$ cat src/rtl/imem_loader_pkg.sv
// imem_loader_pkg: shared state encodings and framing constants for the serial loader
package imem_loader_pkg;
  typedef enum logic [2:0] {WAIT_HDR, LEN_LO, LEN_HI, DATA, FINISH} ldr_state_t;
  typedef enum logic [2:0] {RX_IDLE, RX_START, RX_BITS, RX_STOP, RX_BREAK} rx_state_t;
  localparam logic [7:0] HDR_DEFAULT = 8'hA5;
  localparam int DATA_BITS = 8;
  localparam int FRAME_BITS = 10;
endpackage

$ cat src/rtl/imem_loader_uart_rx.sv
// uart_rx: 8N1 receiver with start-bit validation and framing-error recovery
module uart_rx
  import imem_loader_pkg::*;
#(
  parameter int CLKS_PER_BIT = 434
) (
  input  logic       clk,
  input  logic       rst,
  input  logic       rx,
  output logic       byte_valid,
  output logic [7:0] byte_data,
  output logic       frame_err
);
  localparam int CW = $clog2(CLKS_PER_BIT);
  localparam logic [CW-1:0] HALF = CW'(CLKS_PER_BIT / 2 - 1);
  localparam logic [CW-1:0] FULL = CW'(CLKS_PER_BIT - 1);
  rx_state_t state, state_n;
  logic [1:0] sync;
  logic prev, rs;
  logic [CW-1:0] cnt, cnt_n;
  logic [2:0] idx, idx_n;
  logic [7:0] sh, sh_n;
  logic bv_n, fe_n;
  assign rs = sync[1];
  assign byte_data = sh;
  // synchronize rx and hold receiver state
  always_ff @(posedge clk) begin
    if (rst) begin
      sync <= 2'b11;
      prev <= 1'b1;
      state <= RX_IDLE;
      cnt <= '0;
      idx <= '0;
      sh <= '0;
      byte_valid <= 1'b0;
      frame_err <= 1'b0;
    end else begin
      sync <= {sync[0], rx};
      prev <= rs;
      state <= state_n;
      cnt <= cnt_n;
      idx <= idx_n;
      sh <= sh_n;
      byte_valid <= bv_n;
      frame_err <= fe_n;
    end
  end
  // bit timing: half-bit start check, then full-bit spaced samples
  always_comb begin
    state_n = state;
    cnt_n = cnt + 1'b1;
    idx_n = idx;
    sh_n = sh;
    bv_n = 1'b0;
    fe_n = 1'b0;
    case (state)
      RX_IDLE: begin
        cnt_n = '0;
        if (prev && !rs) state_n = RX_START;
      end
      RX_START: if (cnt == HALF) begin
        cnt_n = '0;
        idx_n = '0;
        state_n = rs ? RX_IDLE : RX_BITS;
      end
      RX_BITS: if (cnt == FULL) begin
        cnt_n = '0;
        sh_n = {rs, sh[7:1]};
        idx_n = idx + 1'b1;
        if (idx == 3'(DATA_BITS - 1)) state_n = RX_STOP;
      end
      RX_STOP: if (cnt == FULL) begin
        cnt_n = '0;
        bv_n = rs;
        fe_n = !rs;
        state_n = rs ? RX_IDLE : RX_BREAK;
      end
      RX_BREAK: begin
        cnt_n = '0;
        if (rs) state_n = RX_IDLE;
      end
      default: state_n = RX_IDLE;
    endcase
  end
endmodule

$ cat src/rtl/imem_loader.sv
// imem_loader: UART boot loader writing little-endian words into instruction memory
module imem_loader
  import imem_loader_pkg::*;
#(
  parameter int CLKS_PER_BIT = 434,
  parameter int ADDR_W = 12,
  parameter logic [7:0] HDR_BYTE = HDR_DEFAULT
) (
  input  logic              clk,
  input  logic              rst,
  input  logic              rx,
  output logic              we,
  output logic [ADDR_W-1:0] waddr,
  output logic [31:0]       wdata,
  output logic              cpu_hold,
  output logic              done,
  output logic              err
);
  localparam int RW = ADDR_W + 1;
  ldr_state_t state, state_n;
  logic byte_valid, frame_err;
  logic [7:0] byte_data, len_lo, len_lo_n;
  logic [15:0] n_word;
  logic [RW-1:0] rem, rem_n;
  logic [1:0] byte_idx, idx_n;
  logic [ADDR_W-1:0] waddr_n;
  logic [31:0] wdata_n;
  logic we_n, done_n, hold_n, err_n;
  uart_rx #(.CLKS_PER_BIT(CLKS_PER_BIT)) u_rx (
    .clk(clk),
    .rst(rst),
    .rx(rx),
    .byte_valid(byte_valid),
    .byte_data(byte_data),
    .frame_err(frame_err)
  );
  // loader state and registered memory-write outputs
  always_ff @(posedge clk) begin
    if (rst) begin
      state <= WAIT_HDR;
      len_lo <= '0;
      rem <= '0;
      byte_idx <= '0;
      waddr <= '0;
      wdata <= '0;
      we <= 1'b0;
      done <= 1'b0;
      cpu_hold <= 1'b0;
      err <= 1'b0;
    end else begin
      state <= state_n;
      len_lo <= len_lo_n;
      rem <= rem_n;
      byte_idx <= idx_n;
      waddr <= waddr_n;
      wdata <= wdata_n;
      we <= we_n;
      done <= done_n;
      cpu_hold <= hold_n;
      err <= err_n;
    end
  end
  // frame parsing; a framing error outside WAIT_HDR abandons the load
  always_comb begin
    state_n = state;
    len_lo_n = len_lo;
    rem_n = rem;
    idx_n = byte_idx;
    waddr_n = (we && state == DATA) ? waddr + 1'b1 : waddr;
    wdata_n = wdata;
    we_n = 1'b0;
    done_n = 1'b0;
    hold_n = cpu_hold;
    err_n = err;
    n_word = {byte_data, len_lo};
    if (frame_err) begin
      err_n = 1'b1;
      if (state != WAIT_HDR) begin
        hold_n = 1'b0;
        state_n = WAIT_HDR;
      end
    end else begin
      case (state)
        WAIT_HDR: if (byte_valid && byte_data == HDR_BYTE) begin
          state_n = LEN_LO;
          err_n = 1'b0;
          hold_n = 1'b1;
          waddr_n = '0;
        end
        LEN_LO: if (byte_valid) begin
          len_lo_n = byte_data;
          state_n = LEN_HI;
        end
        LEN_HI: if (byte_valid) begin
          if (n_word == '0 || 32'(n_word) > (32'd1 << ADDR_W)) begin
            err_n = 1'b1;
            hold_n = 1'b0;
            state_n = WAIT_HDR;
          end else begin
            rem_n = RW'(n_word);
            waddr_n = '0;
            idx_n = '0;
            state_n = DATA;
          end
        end
        DATA: if (byte_valid) begin
          wdata_n[{byte_idx, 3'b000} +: 8] = byte_data;
          idx_n = byte_idx + 1'b1;
          if (byte_idx == 2'd3) begin
            we_n = 1'b1;
            rem_n = rem - 1'b1;
            if (rem == RW'(1)) state_n = FINISH;
          end
        end
        FINISH: begin
          done_n = 1'b1;
          hold_n = 1'b0;
          state_n = WAIT_HDR;
        end
        default: state_n = WAIT_HDR;
      endcase
    end
  end
endmodule
$ cat config.mk
export PLATFORM = ihp-sg13g2
export DESIGN_NAME = imem_loader
export DESIGN_NICKNAME = d
export VERILOG_FILES = /design/src/rtl/imem_loader_pkg.sv /design/src/rtl/imem_loader_uart_rx.sv /design/src/rtl/imem_loader.sv
export SDC_FILE = /design/constraint.sdc
export NUM_CORES = 1
export LEC_CHECK = 0
export CAP_MARGIN = 20
export CELL_PAD_IN_SITES_DETAIL_PLACEMENT = 1
export CELL_PAD_IN_SITES_GLOBAL_PLACEMENT = 2
export CORE_MARGIN = 25
export CORE_UTILIZATION = 45
export CTS_CLUSTER_DIAMETER = 100
export DETAILED_ROUTE_END_ITERATION = 10
export DONT_BUFFER_PORTS = 1
export PLACE_DENSITY_LB_ADDON = 0.1
export SYNTH_ARGS = -nofsm -noshare
export SYNTH_HDL_FRONTEND = slang
export SYNTH_HIERARCHICAL = 1
export SYNTH_SLANG_ARGS = --single-unit
$ cat constraint.sdc
create_clock -name clk -period 2.5 [get_ports clk]
set_input_delay 0.5 -clock clk [delete_from_list [all_inputs] [get_ports clk]]
set_output_delay 0.5 -clock clk [all_outputs]
set_load 0.02 [all_outputs]
==> metrics, run 1 <==
vias in the first global route=4379; antenna-violating nets left=0; 1st-iter DRT viols=243; Max Cap Viol=0; Setup Fix Bufs, Post-CTS=0; Fin Clk Skew=0.00547 ns; DR WL/cell=25.9 um; Worst-Skew Late Latency=0.30 ns; leak pwr=599 nW; RSZ-0062 raised after global routing=false; PnR Total Power=0.00378 W; hold buffer count at cts=0; Hold Path Class=in2reg; CTS tree=built; Max FO, Critical Path=8; initial antenna violation count=0; cell depth of the worst hold path=1; critical path type=reg2reg; WL Metal3=7860 um; crit path capture type=flop; Layout area overhead=15.6%; n_diodes=0; final setup fails=0; top sig layer=Metal4; Routed WL=18500 um; I/O Buffers=0; max-fanout violation count=1; Reg clk slew, reported paths=0.03 ns; pwr dens=343 nW/um2; Cells after DPL=686; synthesis-stage register bit count=102; commonest non-fill, non-tap cells in the layout=nand2_1 (111), dfrbpq_1 (102), tiehi (102), a21oi_1 (66), nor2_1 (44); sequential cell area fraction in the yosys report=52.5%; largest net degree at the start of global routing=73; vias=4131; die area=38200 um2; Synth Instances=585; Horiz. Die Dim=195 um; fin area=11000 um2; Avg Vias per Cell=5.79; Main synth FF type=dfrbpq_1; slew margin rel.=85.7%; hpwl dp=14000 um; Starting Density=45.7%; Syn. warnings=4; Rows=38; TritonCTS Buffers=17; CORE AREA=20800 um2; nature of the critical path startpoint=flop; Global Route Usage Sum=6.64%; die outline height=195 um; Bufs on Longest Clock Path=2; CTS sink count=102; status=finished, violations left; total gr overflow=0; Synth Cell Area=9520 um2; WP data required=2.67 ns; first-pass GRT wire length=29800 um; highest clock rate=583 MHz; Post-Layout Cell Count=713; io pins=51; # nets final=708; number of remaining DRC errors=0; VDD IR max=3910 uV; post-layout min period=1.71 ns; setup TNS=0 ns; Worst Tran Pin Value=0.358 ns; H-tree Lvls=4; failing checks=fanout limit; PostCTS Resize Cnt=0; crit path DAT=1.88 ns; Metal4 wire length=279 um; most common cell after layout, fill and taps aside=nand2_1; Hold Fails Final Rpt=0; Netlist cell types=38; Metal2 wire length=10400 um; share of layout cells above drive strength 1=4.63%; mean post-synth cell area=16.3 um2; First-pass DRT Iterations=4; Root Driver=buf_8; gp weighted congestion=0.491; final worst path period share=68.6%; worst r2r path cells=8; tap cell count=0; layout filler cell count=1393; placed inst area=10200 um2; Final Max Tran Viols=0
## stage by stage
| stage | utilization [%] | hold WS [ns] | setup WS (ns) |
|---|---|---|---|
| final | 52.9 | 0.264 | 0.786 |
| after global routing | 52.9 | 0.284 | 0.660 |
| after CTS | 52.9 | 0.285 | 0.812 |
| after detailed placement | 49.0 | 0.284 | 0.819 |
| after global placement | 49.0 | 0.282 | 0.871 |
| after floorplan | - | 0.266 | 1.26 |
## power breakdown
part           switching, W   total, W  internal [W]
Combinational     0.0000577  0.0000899     0.0000321
Clock              0.000492    0.00146      0.000969
Sequential       0.00000702    0.00223       0.00222
## area by class of cell
class                   count  area, um2  area share [%]
repair buffers             28        203            1.85
clock buffers              17        749            6.81
inverters                  10       54.4           0.494
flip-flops and latches    102       5000            45.4
tie cells                 102        740            6.72
clock inverters            10       54.4           0.494
multi-input cells         444       4210            38.3
## critical path: stages (launching register included)
cell and delay, ns:
dfrbpq_1 0.25, buf_1 0.16, nor2b_2 0.19, and3_2 0.19
nand4_1 0.23, buf_1 0.20, buf_1 0.16, o21ai_1 0.12
a21oi_1 0.09
## registers in the layout, summed over array words and instances, names as in the netlist, 2 cells and up
name / count
u_rx/idx: 3
u_rx/byte_data: 8
len_lo: 8
state: 3
waddr: 12
wdata: 32
u_rx/cnt: 9
byte_idx: 2
u_rx/state: 3
rem: 13
u_rx/sync: 2
## kinds of logic (layout without fill, tap and decap cells)
| logic type | count (synthesis) | after routing | share of synthesized area (%) |
|---|---|---|---|
| mux | 17 | 17 | 3.24 |
| simple gates | 303 | 303 | 27.6 |
| buf+inv | 37 | 65 | 3.13 |
| compound gates | 103 | 103 | 10.2 |
| flops | 102 | 102 | 52.5 |
| other cells | 2 | 102 | 0.152 |
| xor+xnor | 21 | 21 | 3.20 |
## metal layers
metal / vias to the layer above / track usage, %
Metal5: - / 0
Metal4: 0 / 0.0456
Metal2: 1880 / 17.1
Metal3: 43 / 10.2
Metal1: 2208 / -
## Yosys cell counts, types with 2 or more instances
master / n / area, um2
and2_1: 28 / 254
a21oi_1: 66 / 599
and3_1: 4 / 50.8
inv_1: 10 / 54.4
nand4_1: 9 / 98.0
nand2b_1: 19 / 172
mux2_1: 17 / 308
nand2_1: 111 / 806
buf_2: 4 / 36.3
xnor2_1: 10 / 145
or4_1: 3 / 43.5
tiehi: 2 / 14.5
buf_8: 2 / 47.2
o21ai_1: 28 / 254
nand2_2: 2 / 21.8
nand3_1: 15 / 136
xor2_1: 11 / 160
nor4_2: 2 / 43.5
a22oi_1: 3 / 32.5
or2_1: 12 / 109
nor3_1: 14 / 127
nor4_1: 9 / 98.0
dfrbpq_1: 102 / 5000
nor2b_1: 11 / 99.8
nor2_1: 44 / 319
nor2_2: 6 / 65.3
nand3b_1: 4 / 50.8
a221oi_1: 4 / 58.1
buf_1: 20 / 145
a21o_1: 2 / 25.4
nor3_2: 2 / 32.7
or3_1: 3 / 38.1
## final timing paths
check | startpoint | endpoint | slack [ns]
setup / recovery | state[1]$_SDFFE_PP0P_ | rem[7]$_SDFFE_PP0P_ | 0.79
hold / removal | rst | cpu_hold$_SDFFE_PP0P_ | 0.26
setup reg to reg | state[1]$_SDFFE_PP0P_ | rem[7]$_SDFFE_PP0P_ | 0.79
hold reg to reg | u_rx/sync[0]$_SDFF_PP1_ | u_rx/sync[1]$_SDFF_PP1_ | 0.29
(Power assumes the default switching activity.)
==> run 2: changes to the inputs <==
- CORE_UTILIZATION: 45 -> 42
- clock period: 2.5 -> 1.8 ns (I/O delays scaled with it)
==> metrics, run 2 (synthesized netlist as in run 1, its figures left out) <==
setup TNS=0 ns; Worst Tran Pin Value=0.409 ns; Final Max Tran Viols=0; most common cell after layout, fill and taps aside=nand2_1; # nets final=712; internal power=0.00448 W; Global Route Usage Sum=6.66%; CTS sink count=102; highest clock rate=646 MHz; Routed WL=18900 um; Gate power share=2.4%; TritonCTS Buffers=17; Metal2 usage=16.8%; post-layout min period=1.55 ns; Rows=39; Hold Path Class=in2reg; failing checks=fanout limit; share of layout cells above drive strength 1=4.74%; final setup fails=0; Top reg by flops=wdata; gp weighted congestion=0.507; die area=40200 um2; Hold Fails Final Rpt=0; switching power of the nets=0.000775 W; hold buffer count at cts=0; setup ws final=0.252 ns; Worst-Skew Late Latency=0.31 ns; 1st-iter DRT viols=166; VDD IR max=4540 uV; CORE AREA=22100 um2; antenna-violating nets left=0; crit path capture type=flop; Horiz. Die Dim=201 um; die outline height=201 um; critical path type=reg2reg; Max FO, Critical Path=8; Avg Vias per Cell=5.80; pwr dens=476 nW/um2; number of remaining DRC errors=0; first-pass GRT wire length=30200 um; RSZ-0062 raised after global routing=false; largest net degree at the start of global routing=73; Layout area overhead=16.0%; leak pwr=672 nW; status=finished, violations left; io pins=51; Seq pwr share=58.9%; final worst path period share=86.0%; switching portion of total power=14.7%; max FFs per register=32; I/O Buffers=0; hpwl dp=14300 um; crit path DAT=1.74 ns; GR Metal4 Demand/Resource=0%; vias=4158; vias in the first global route=4515; Max Cap Viol=0; DR WL/cell=26.3 um; Root Driver=buf_8; First-pass DRT Iterations=4; H-tree Lvls=4; Fin Clk Skew=0.0156 ns; Largest regs=wdata x32, rem x13, waddr x12; clock power share=38.7%; layout filler cell count=1501; WP data required=1.99 ns; dpl ws=0.275 ns; Bufs on Longest Clock Path=2; max-fanout violation count=1; GRT busiest layer=Metal2; Reg clk slew, reported paths=0.03 ns; Starting Density=43.1%; slew margin rel.=83.7%; n_diodes=0; nature of the critical path startpoint=flop; total gr overflow=0; tap cell count=0; Setup Fix Bufs, Post-CTS=0; PostCTS Resize Cnt=0; initial antenna violation count=0; CTS tree=built; grt Metal3 use=10.5%; commonest non-fill, non-tap cells in the layout=nand2_1 (111), dfrbpq_1 (102), tiehi (102), a21oi_1 (66), nor2_1 (44)
## run 2: layout make-up
cell class	instances	area [um2]	share of cell area, %
multi-input combinational	444	4210	38.2
clock inverter	10	54.4	0.493
sequential	102	5000	45.3
inverter	10	54.4	0.493
tie	102	740	6.70
clock buffer	17	749	6.79
timing repair buffer	32	234	2.12
## run 2: final timing paths
path                                 from                        endpoint  slack [ns]  cells past startpoint
setup reg to reg   len_lo[3]$_SDFFE_PP0P_             rem[9]$_SDFFE_PP0P_        0.25                      7
hold reg to reg   u_rx/sync[0]$_SDFF_PP1_         u_rx/sync[1]$_SDFF_PP1_        0.29                      1
hold / removal                        rst  u_rx/byte_data[1]$_SDFFE_PP0P_        0.12                      1
setup / recovery   len_lo[3]$_SDFFE_PP0P_             rem[9]$_SDFFE_PP0P_        0.25                      7
## run 2: power groups by stage
stage | Combinational [W] | Clock (W) | Sequential (W)
floorplan | 0.000114 | 0 | 0.00312
global placement | 0.000119 | 0 | 0.00312
detailed placement | 0.000120 | 0 | 0.00312
CTS | 0.000120 | 0.00209 | 0.00309
global route | 0.000142 | 0.00218 | 0.00309
finish | 0.000124 | 0.00204 | 0.00310
## run 2: metal layers
| metal | up-vias | wire length (um) |
|---|---|---|
| Metal3 | 37 | 8240 |
| Metal4 | 6 | 206 |
| Metal1 | 2214 | - |
| Metal5 | - | 15 |
| Metal2 | 1901 | 10400 |
## run 2: metrics by stage
stage	cells	hold slack, ns	cell area [um2]	util, %	total power (W)
CTS	717	0.133	11000	50.0	0.00530
finish	717	0.118	11000	50.0	0.00525
floorplan	685	0.266	10200	-	0.00323
global route	717	0.112	11000	50.0	0.00541
detailed placement	690	0.281	10200	46.4	0.00324
global placement	690	0.282	10200	46.4	0.00324
## run 2: critical path: stages, from the launching register on
cell	delay [ns]
dfrbpq_1	0.19
nor4_1	0.24
nand2_1	0.12
mux2_1	0.18
nand4_1	0.29
buf_1	0.21
o21ai_1	0.13
a21oi_1	0.08
==> run 3: changes to the inputs <==
- CORE_MARGIN: 25 -> unset
- clock period: 1.8 -> 1.6 ns (I/O delays scaled with it)
==> metrics, run 3 (synthesized netlist as in run 1, its figures left out) <==
max-fanout violation count=1; internal power=0.00504 W; Bufs on Longest Clock Path=2; gp weighted congestion=0.481; # nets final=723; Max Cap Viol=0; Crit Reg-Reg Startpoint=state[1]$_SDFFE_PP0P_; CTS tree=built; pwr dens=530 nW/um2; Cells after DPL=695; Max FO, Critical Path=7; Fin Clk Skew=0.00485 ns; Setup crit start=state[1]$_SDFFE_PP0P_; total gr overflow=0; share of layout cells above drive strength 1=5.08%; Reg clk slew, reported paths=0.03 ns; layout filler cell count=1521; setup TNS=0 ns; hold buffer count at cts=0; H-tree Lvls=4; clock power share=38.7%; number of remaining DRC errors=0; largest net degree at the start of global routing=73; Worst Tran Pin Value=0.354 ns; r2r setup slk=0.14 ns; First-pass DRT Iterations=4; vias=4155; max FFs per register=32; hpwl dp=13800 um; I/O Buffers=0; Rows=39; Seq pwr share=59.0%; post-layout min period=1.46 ns; first-pass GRT wire length=30000 um; CORE AREA=22100 um2; crit path DAT=1.63 ns; TritonCTS Buffers=17; Starting Density=43.0%; WP data required=1.77 ns; VDD IR max=8120 uV; slew margin rel.=85.9%; critical path type=reg2reg; die outline height=186 um; Hold Fails Final Rpt=0; final worst path period share=91.3%; Hold Path Class=in2reg; switching portion of total power=14.7%; Routed WL=18500 um; most common cell after layout, fill and taps aside=nand2_1; DR WL/cell=25.5 um; tap cell count=0; initial antenna violation count=0; crit path capture type=flop; Post-Layout Cell Count=728; Hold Crit Start=rst; Layout area overhead=17.0%; RSZ-0062 raised after global routing=false; commonest non-fill, non-tap cells in the layout=nand2_1 (111), dfrbpq_1 (102), tiehi (102), a21oi_1 (66), nor2_1 (44); status=finished, violations left; io pins=51; leak pwr=665 nW; 1st-iter DRT viols=232; antenna-violating nets left=0; Top reg by flops=wdata; highest clock rate=685 MHz; Largest regs=wdata x32, rem x13, waddr x12; Horiz. Die Dim=186 um; switching power of the nets=0.000868 W; n_diodes=0; failing checks=fanout limit; Worst-Skew Late Latency=0.30 ns; Root Driver=buf_8; Gate power share=2.4%; Final Max Tran Viols=0; final setup fails=0; Global Route Usage Sum=7.62%; CTS sink count=102; vias in the first global route=4491; die area=34400 um2; nature of the critical path startpoint=flop; Avg Vias per Cell=5.71
[run 3: changes by cell type in the layout (fill, tap and decap cells not counted), sizes merged]
cell,change
buf,+11
[run 3: power groups by stage]
| stage | Combinational (W) | Clock (W) | Sequential [W] |
|---|---|---|---|
| floorplan | 0.000128 | 0 | 0.00351 |
| global placement | 0.000134 | 0 | 0.00351 |
| detailed placement | 0.000134 | 0 | 0.00351 |
| CTS | 0.000135 | 0.00234 | 0.00348 |
| global route | 0.000157 | 0.00244 | 0.00348 |
| finish | 0.000139 | 0.00228 | 0.00348 |
[run 3: what timing repair did]
| action | in CTS | in global routing |
|---|---|---|
| gates resized for setup | 0 | 1 |
| endpoints found under the setup margin | 0 | 7 |
| setup buffers | 0 | 6 |
[run 3: metrics by stage]
| stage | power (W) | worst slack [ns] | utilization [%] | hold slack, ns | instance area, um2 |
|---|---|---|---|---|---|
| 4_1_cts | 0.00596 | 0.115 | 50.0 | 0.0781 | 11100 |
| 3_3_place_gp | 0.00365 | 0.134 | 46.4 | 0.274 | 10300 |
| 5_1_grt | 0.00608 | 0.0136 | 50.3 | 0.0636 | 11100 |
| 2_1_floorplan | 0.00364 | 0.361 | - | 0.266 | 10200 |
| 6_report | 0.00590 | 0.139 | 50.3 | 0.0771 | 11100 |
| 3_5_place_dp | 0.00365 | 0.119 | 46.4 | 0.278 | 10300 |
[run 3: worst max-delay path: stages, from the launching register on]
cell and delay, ns:
dfrbpq_1 0.25, nor2b_2 0.21, and2_1 0.22, nand2_2 0.15, buf_1 0.12, nor3_2 0.10
buf_2 0.14, nand2_1 0.07, a21oi_1 0.08
[run 3: per-layer routing]
layer | global-route usage (%) | up-vias | wire [um]
Metal5 | 0 | - | 0
Metal4 | 0 | 0 | 135
Metal3 | 11.5 | 27 | 7940
Metal2 | 19.9 | 1891 | 10500
Metal1 | - | 2237 | -
[run 3: final cells by class]
type	instances	area (um2)	share of cell area, %
Timing Repair Buffer	43	318	2.85
Clock buffer	17	749	6.73
Multi-Input combinational cell	444	4220	37.9
Tie cell	102	740	6.65
Inverter	10	54.4	0.489
Clock inverter	10	54.4	0.489
Sequential cell	102	5000	44.9
[run 3: path summary, 6_finish.rpt]
| check | endpoint | cells past startpoint |
|---|---|---|
| hold reg to reg | u_rx/sync[1]$_SDFF_PP1_ | 1 |
| hold / removal | u_rx/idx[2]$_SDFFE_PP0P_ | 1 |
| setup / recovery | wdata[2]$_SDFFE_PP0P_ | 8 |
| setup reg to reg | wdata[2]$_SDFFE_PP0P_ | 8 |
